## src/rtl/alu_cmd_issuer.sv

```systemverilog
// Command FIFO feeding a fixed-latency ALU; issues one command at a time,
// waits ALU_LAT cycles, and holds the captured result until the consumer takes it.
module alu_cmd_issuer #(
  parameter int unsigned DEPTH   = 4,
  parameter int unsigned ALU_LAT = 1
) (
  input  logic                     clk,
  input  logic                     rst_n,
  input  logic                     cmd_valid,
  output logic                     cmd_ready,
  input  logic [7:0]               cmd_a,
  input  logic [7:0]               cmd_b,
  input  logic [3:0]               cmd_s,
  output logic [7:0]               alu_a,
  output logic [7:0]               alu_b,
  output logic [3:0]               alu_s,
  input  logic [15:0]              alu_out,
  output logic                     rsp_valid,
  input  logic                     rsp_ready,
  output logic [15:0]              rsp_data,
  output logic [3:0]               rsp_s,
  output logic [$clog2(DEPTH):0]   count
);

  localparam int unsigned AW = $clog2(DEPTH);
  localparam int unsigned CW = AW + 1;
  localparam int unsigned LW = 2;

  typedef struct packed {
    logic [7:0] a;
    logic [7:0] b;
    logic [3:0] s;
  } cmd_t;

  typedef enum logic [1:0] {IDLE, WAIT, HOLD} state_t;

  state_t          state;
  cmd_t            mem [DEPTH];
  cmd_t            head_c;
  logic [AW-1:0]   wr_ptr;
  logic [AW-1:0]   rd_ptr;
  logic [LW-1:0]   wait_cnt;
  logic            push_c;
  logic            pop_c;
  logic [CW-1:0]   count_nxt_c;

  assign head_c = mem[rd_ptr];
  assign push_c = cmd_valid && cmd_ready;
  // Only an idle issuer pops; a full FIFO never accepts on the freeing edge.
  assign pop_c  = (state == IDLE) && (count != '0);

  always_comb begin
    count_nxt_c = count + CW'(push_c) - CW'(pop_c);
  end

  // Storage carries no reset; validity is tracked by the pointers and count.
  always_ff @(posedge clk) begin
    if (push_c) begin
      mem[wr_ptr] <= {cmd_a, cmd_b, cmd_s};
    end
  end

  always_ff @(posedge clk or negedge rst_n) begin
    if (!rst_n) begin
      wr_ptr    <= '0;
      rd_ptr    <= '0;
      count     <= '0;
      cmd_ready <= 1'b1;
    end else begin
      if (push_c) wr_ptr <= wr_ptr + AW'(1);
      if (pop_c)  rd_ptr <= rd_ptr + AW'(1);
      count     <= count_nxt_c;
      cmd_ready <= (count_nxt_c < CW'(DEPTH));
    end
  end

  // Issue / wait / hold sequencer with registered ALU and response outputs.
  always_ff @(posedge clk or negedge rst_n) begin
    if (!rst_n) begin
      state     <= IDLE;
      wait_cnt  <= '0;
      alu_a     <= '0;
      alu_b     <= '0;
      alu_s     <= '0;
      rsp_valid <= 1'b0;
      rsp_data  <= '0;
      rsp_s     <= '0;
    end else begin
      case (state)
        IDLE: begin
          if (pop_c) begin
            alu_a    <= head_c.a;
            alu_b    <= head_c.b;
            alu_s    <= head_c.s;
            rsp_s    <= head_c.s;
            wait_cnt <= LW'(ALU_LAT);
            state    <= WAIT;
          end
        end
        WAIT: begin
          if (wait_cnt == LW'(1)) begin
            rsp_data  <= alu_out;
            rsp_valid <= 1'b1;
            state     <= HOLD;
          end else begin
            wait_cnt <= wait_cnt - LW'(1);
          end
        end
        HOLD: begin
          if (rsp_ready) begin
            rsp_valid <= 1'b0;
            state     <= IDLE;
          end
        end
        default: state <= IDLE;
      endcase
    end
  end

endmodule

```

## config.mk

```make
export PLATFORM = asap7
export DESIGN_NAME = alu_cmd_issuer
export DESIGN_NICKNAME = d
export VERILOG_FILES = /design/src/rtl/alu_cmd_issuer.sv
export SDC_FILE = /design/constraint.sdc
export NUM_CORES = 1
export LEC_CHECK = 0
export ABC_AREA = 1
export BUFFER_PORTS_ARGS = -buffer_cell BUFx4_ASAP7_75t_R
export CAP_MARGIN = 10
export CELL_PAD_IN_SITES_DETAIL_PLACEMENT = 1
export CELL_PAD_IN_SITES_GLOBAL_PLACEMENT = 2
export CORE_AREA = 1 1 16.2 16.4
export CORNER = TC
export DETAILED_ROUTE_END_ITERATION = 7
export DIE_AREA = 0 0 17.2 17.4
export GPL_TIMING_DRIVEN = 0
export HOLD_SLACK_MARGIN = 10.0
export PLACE_DENSITY = 0.86
export SLEW_MARGIN = 10
export SYNTH_ARGS = -nofsm -noshare
export SYNTH_HDL_FRONTEND = slang
export SYNTH_SLANG_ARGS = --single-unit
```

## constraint.sdc

```tcl
# times in ps, capacitances in fF
create_clock -name clk -period 368 [get_ports clk]
set_clock_uncertainty 20 [all_clocks]
set_input_delay 73.6 -clock clk [delete_from_list [all_inputs] [get_ports clk]]
set_output_delay 73.6 -clock clk [all_outputs]
set_load 2 [all_outputs]
```

==> results of run 1 <==
-- critical path: cells and delay by family (launching register included) --
family / cells / cell delay (ps)
DFF: 1 / 83
buffers and inverters: 2 / 39
AOI/OAI and AO/OA: 2 / 54
and+or+nand+nor: 2 / 39
adders and majority gates: 1 / 24
xor gates and xnor gates: 1 / 44
-- worst paths after layout --
kind	endpoint	slack [ps]	cells past startpoint
max in group asynchronous	rsp_s[3]	230	4
max reg2reg	count[2]	46	8
min in group asynchronous	rsp_data[6]	18	3
min reg2reg	mem[3][10]	30	1
min	rsp_data[6]	16	4
max	count[2]	46	8
-- sequential cells by signal, indices dropped and copies added (netlist names) --
register,count
count,3
rsp_valid,1
alu_b,8
rsp_data,16
state,2
rd_ptr,2
cmd_ready,1
wr_ptr,2
mem,80
wait_cnt,2
alu_a,8
rsp_s,4
-- cell usage after synthesis (2+ instances only) --
master                     n
NAND2x1_ASAP7_75t_R      125
OAI21x1_ASAP7_75t_R      115
DFFHQNx1_ASAP7_75t_R      80
INVx1_ASAP7_75t_R         71
DFFASRHQNx1_ASAP7_75t_R   49
AOI21x1_ASAP7_75t_R       42
AO21x1_ASAP7_75t_R        26
NOR2x1_ASAP7_75t_R        24
AND2x2_ASAP7_75t_R        15
OR2x2_ASAP7_75t_R         12
BUFx3_ASAP7_75t_R         11
BUFx6f_ASAP7_75t_R        11
BUFx2_ASAP7_75t_R         10
AND3x1_ASAP7_75t_R         5
AOI211x1_ASAP7_75t_R       5
BUFx12f_ASAP7_75t_R        5
BUFx4f_ASAP7_75t_R         5
INVx2_ASAP7_75t_R          4
XOR2x2_ASAP7_75t_R         4
NAND3x1_ASAP7_75t_R        3
AND2x4_ASAP7_75t_R         2
AND3x4_ASAP7_75t_R         2
INVx4_ASAP7_75t_R          2
-- layout make-up --
cell class | count | area [um^2]
multi-input combinational | 385 | 39.8
buffer | 42 | 5.19
clock buffer | 22 | 4.77
tie | 49 | 2.14
fill | 1511 | 116
inverter | 77 | 3.51
timing repair buffer | 125 | 11.6
clock inverter | 10 | 0.846
tap | 112 | 3.27
sequential | 129 | 41.9
-- logic make-up after synthesis --
group	after synthesis	share of synthesized area, %
AND/OR/NAND/NOR	190	19.1
buffers and inverters	119	9.62
AO/OA/AOI/OAI	189	23.8
adder cells (fa/ha/maj)	1	0.226
flip-flops	129	46.3
XOR/XNOR	5	0.886
other	1	0.0483
-- through the flow --
stage          worst slack, ps  util (%)
2_1_floorplan             63.7         -
3_3_place_gp              50.9      45.5
3_5_place_dp              49.7      45.5
4_1_cts                   45.9      49.3
5_1_grt                   37.3      49.3
6_report                  46.4      49.3
-- routing by layer --
layer / track usage [%] / up-vias
M6: 0 / 0
M2: 18.4 / 3352
M1: - / 2331
M7: 0 / -
M3: 16.9 / 190
M5: 2.32 / 0
M4: 1.91 / 47
-- power breakdown --
group          internal, uW  switching (uW)
logic                   530             641
clock network           284             179
registers               788             161
==> impl_metrics.toml, run 1 <==
[outcome]
status = "completed"

[synth]
post_synth_main_area_contributors = "DFFHQNx1_ASAP7_75t_R, DFFASRHQNx1_ASAP7_75t_R, OAI21x1_ASAP7_75t_R"
ys_async_rst_share_pct = 38.0
ys_seq_area_share_pct = 46.3
syn-mean-instance-area_um2 = 0.143
synth-seq-cells = 129
yosys_most_used_dff = "DFFHQNx1_ASAP7_75t_R"
post-synth-top-area-fraction_pct = 25.8
synth_cell_types = 29
synthCells = 634
synth.largest_area_cell = "DFFHQNx1_ASAP7_75t_R"
post_syn_area_um2 = 90.5
yosysWarningCount = 1

[sta]
finalHoldViolCount = 0
finalCritPeriodShare_pct = 87.4
slew_margin_rel_pct = 69.3
setup_tns_ps = 0
final_layout_worst_hold_slack_ps = 16.3
report.final.slew_viol_count = 0
rsz0062_at_grt = "false"
fmax_mhz = 3110
finalSetupViolCount = 0
timing_worst_slew_pin_value_ps = 98.2
final_period_minus_worst_setup_slack_ps = 322

[job]
max_cap_violations = 0

[grt]
first_pass_grt_wire_length_um = 3070
grt_pass1_vias = 5907
globalRoute.totalOverflow = 0
grt_max_degree = 37
grtUsageTotal_pct = 8.12

[critical_path]
r2r_start = "count[1]"
critPathArrivalTime_ps = 369
timing.critical_path.from = "count[1]"
setup.worst_path.class = "reg2reg"
crit_fanout = 10
biggest_cell_delay_along_the_critical_path_ps = 83
crit_path_launch_type = "register"
critPathRequiredTime_ps = 415
critical_path.cell_chain = "NAND2x1, OAI21x1, BUFx6f, NOR2x1, OA21x2, FAx1, XNOR2x2, INVx1"
endpoint_kind = "register"
crit_slowest_cell = "DFFASRHQNx1_ASAP7_75t_R"

[drt]
remaining_drc_errors = 0
routed_wire_length_per_instance_um = 1.99
route.antenna.remaining_nets = 0
drt-total-wl_um = 1900
m4WireLength_um = 90
routed_via_density = 6.23
m2Wirelength_um = 808
top_signal_layer_used = "M5"
drtPass1Iterations = 3
detail_route.iter0.violations = 84
number_of_vias_after_detailed_routing = 5920
m3_length_um = 948

[cts]
clock_transition_at_the_registers_of_the_reported_paths_ps = 16
holdBufCountCts = 41
cts.sink_count = 129
cts_bufs_inserted = 17
htree_levels = 4
cts.path.max_buffers = 2
postCtsSetupRepairBufs = 0
tritoncts = "built"
clock-root-buffer = "BUFx4_ASAP7_75t_R"
post_cts_resized = 0
worst_skew_pair.late_latency_ps = 83

[floorplanning]
ioPinCount = 85
height_of_the_die_um = 17.4
die_w_um = 17.2
coreArea_um2 = 229
floorplan.die_area_um2 = 299
row_count = 56
initial_utilization_pct = 39.4

[cells_and_area]
postLayoutCellArea_um2 = 113
final_common_cell = "NAND2x1_ASAP7_75t_R"
most-common-layout-cells = "NAND2x1_ASAP7_75t_R, OAI21x1_ASAP7_75t_R, BUFx4_ASAP7_75t_R, DFFHQNx1_ASAP7_75t_R, INVx1_ASAP7_75t_R"
finalNetCount = 867
final_cell_count_no_fill = 951
drive_gt1_share_pct = 28.8
num_antenna_cells = 0
syn_to_final_growth_pct = 24.9

[pwr]
irDropWorstVdd_v = 0.00664
totalPowerFinal_uw = 2580
cellPowerDensity_nw_per_um2 = 22900
static-leakage-power_uw = 0.0924

[placement]
detailed_place.area_um2 = 104
hpwl_um = 1410
routabilityCongestion = 0.523
numPortBuffers = 84
place_inst = 878

[hold_path]
min_from = "alu_out[6]"
worstHoldPathType = "in2reg"
Note: power is estimated with default switching activity, not from simulation.
==> run 2, diff against run 1 <==
CELL_PAD_IN_SITES_DETAIL_PLACEMENT = not set   (was 1)
CELL_PAD_IN_SITES_GLOBAL_PLACEMENT = not set   (was 2)
CORE_AREA = 1 1 14.6 14.8   (was 1 1 16.2 16.4)
DIE_AREA = 0 0 15.6 15.8   (was 0 0 17.2 17.4)
PLACE_DENSITY = 0.76   (was 0.86)
clock period = 410 ps   (was 368 ps; I/O delays follow)
==> impl_metrics.toml, run 2 (synthesis results as in run 1) <==
[grt]
grtUsageTotal_pct = 8.78
m2_capacity_usage_during_global_routing_pct = 20.1
use_m4_pct = 2.58
grt_max_degree = 50
grt_most_used_layer = "M2"
globalRoute.totalOverflow = 0
first_pass_grt_wire_length_um = 2770
grt_pass1_vias = 5620
m3_usage_pct = 17.6

[cts]
cts.path.max_buffers = 2
clock-root-buffer = "BUFx4_ASAP7_75t_R"
post_cts_resized = 0
htree_levels = 4
cts.sink_count = 129
clock_transition_at_the_registers_of_the_reported_paths_ps = 15
worst_skew_pair.late_latency_ps = 83
cts_bufs_inserted = 17
tritoncts = "built"

[hold_path]
worstHoldPathType = "in2reg"
hold_path_depth = 3

[floorplanning]
initial_utilization_pct = 49.4
height_of_the_die_um = 15.8
coreArea_um2 = 183
die_w_um = 15.6
row_count = 50
floorplan.die_area_um2 = 246
ioPinCount = 85

[drt]
routed_wire_length_per_instance_um = 1.80
drtPass1Iterations = 3
remaining_drc_errors = 0
route.antenna.remaining_nets = 0
drt-total-wl_um = 1660
number_of_vias_after_detailed_routing = 5731
detail_route.iter0.violations = 79
routed_via_density = 6.21

[cells_and_area]
largestRegisters = "mem (80), rsp_data (16)"
final_common_cell = "NAND2x1_ASAP7_75t_R"
area_used_by_multi_input_combinational_logic_um2 = 39.8
most-common-layout-cells = "NAND2x1_ASAP7_75t_R, OAI21x1_ASAP7_75t_R, BUFx4_ASAP7_75t_R, DFFHQNx1_ASAP7_75t_R, INVx1_ASAP7_75t_R"
finalNetCount = 851
fill_cells = 916
syn_to_final_growth_pct = 22.8
regArea_um2 = 41.9
most_flops_register = "mem"
largest_register_ffs = 80
num_antenna_cells = 0
drive_gt1_share_pct = 27.6

[placement]
routabilityCongestion = 0.551
hpwl_um = 1260
numPortBuffers = 84

[pwr]
static-leakage-power_uw = 0.0906
irDropWorstVdd_v = 0.00540
combinationalPowerShare_pct = 45.5
internal_power_uw = 1410
totalPowerFinal_uw = 2280
seqPwrFrac_pct = 37.5
power.clock.fraction_pct = 17.0
cellPowerDensity_nw_per_um2 = 20500
switching_share_pct = 38.0
switching_component_of_the_power_uw = 864

[job]
max_cap_violations = 0

[critical_path]
endpoint_kind = "register"
setup.reg_to_reg.worst_slack_ps = 90
setup.worst_path.class = "reg2reg"
crit_path_launch_type = "register"
endpoint = "count[2]"
crit_fanout = 10
worst_r2r_endpoint = "count[2]"
critPathRequiredTime_ps = 456
timing.critical_path.from = "count[1]"
critPathArrivalTime_ps = 366
worst-r2r-cell-count = 8
r2r_start = "count[1]"

[sta]
slew_margin_rel_pct = 61.3
report.final.slew_viol_count = 0
fmax_mhz = 3120
finalCritPeriodShare_pct = 78.1
setup_tns_ps = 0
timing_worst_slew_pin_value_ps = 124
final_period_minus_worst_setup_slack_ps = 320
finalSetupViolCount = 0
rsz0062_at_grt = "false"
finalHoldViolCount = 0

[outcome]
status = "completed"
[run 2: cell types whose count changed in the layout (fill, tap and decap cells not counted), sizes merged]
cell	before	now
BUF	189	173
[run 2: routing by layer]
metal	up-vias	routed length (um)
M1	2299	-
M2	3124	651
M3	260	821
M4	48	143
M5	0	48
M6	0	0
M7	-	0
[run 2: worst min-delay path by stage]
stage,start,endpoint,slack [ps]
6_report,cmd_s[0],mem[1][0],13
3_3_place_gp,mem[1][16],mem[1][16],30
2_1_floorplan,mem[1][11],mem[1][11],29
5_1_grt,cmd_b[0],mem[2][4],10
3_5_place_dp,mem[1][11],mem[1][11],31
4_1_cts,cmd_a[0],mem[1][12],10
[run 2: timing repair]
action / CTS / global route
hold endpoints to repair: 66 / 11
setup buffers: 0 / 0
hold buffers: 20 / 5
[run 2: final cells by class]
cell class / instances / area share [%]
tie: 49 / 1.93
sequential: 129 / 37.7
tap: 100 / 2.62
timing repair buffer: 109 / 9.36
clock buffer: 22 / 3.92
multi-input combinational: 385 / 35.8
inverter: 77 / 3.16
buffer: 42 / 4.67
clock inverter: 10 / 0.774
[run 2: worst max-delay path, cell delays in order, from the launching register on]
cell	delay [ps]
DFFASRHQNx1_ASAP7_75t_R	85
NAND2x1_ASAP7_75t_R	23
OAI21x1_ASAP7_75t_R	26
BUFx6f_ASAP7_75t_R	29
NOR2x1_ASAP7_75t_R	16
OA21x2_ASAP7_75t_R	28
FAx1_ASAP7_75t_R	23
XNOR2x2_ASAP7_75t_R	44
INVx1_ASAP7_75t_R	9
[run 2: through the flow]
step | utilization, % | setup WS [ps] | instance area, um^2 | hold WS (ps) | instances
after floorplan | - | 106 | 92.6 | 29.0 | 682
after global placement | 56.9 | 95.5 | 104 | 30.0 | 866
after detailed placement | 56.9 | 92.7 | 104 | 30.6 | 866
after CTS | 60.5 | 89.9 | 111 | 10.1 | 918
after global routing | 60.7 | 76.8 | 111 | 10.0 | 923
final | 60.7 | 89.7 | 111 | 12.8 | 923
[run 2: power groups by stage]
| stage | sequential [uW] | clock (uW) | combinational, uW |
|---|---|---|---|
| after CTS | 854 | 390 | 1050 |
| after global placement | 859 | 0 | 1020 |
| after detailed placement | 866 | 0 | 1040 |
| after global routing | 865 | 402 | 1090 |
| final | 853 | 386 | 1040 |
| after floorplan | 848 | 0 | 821 |
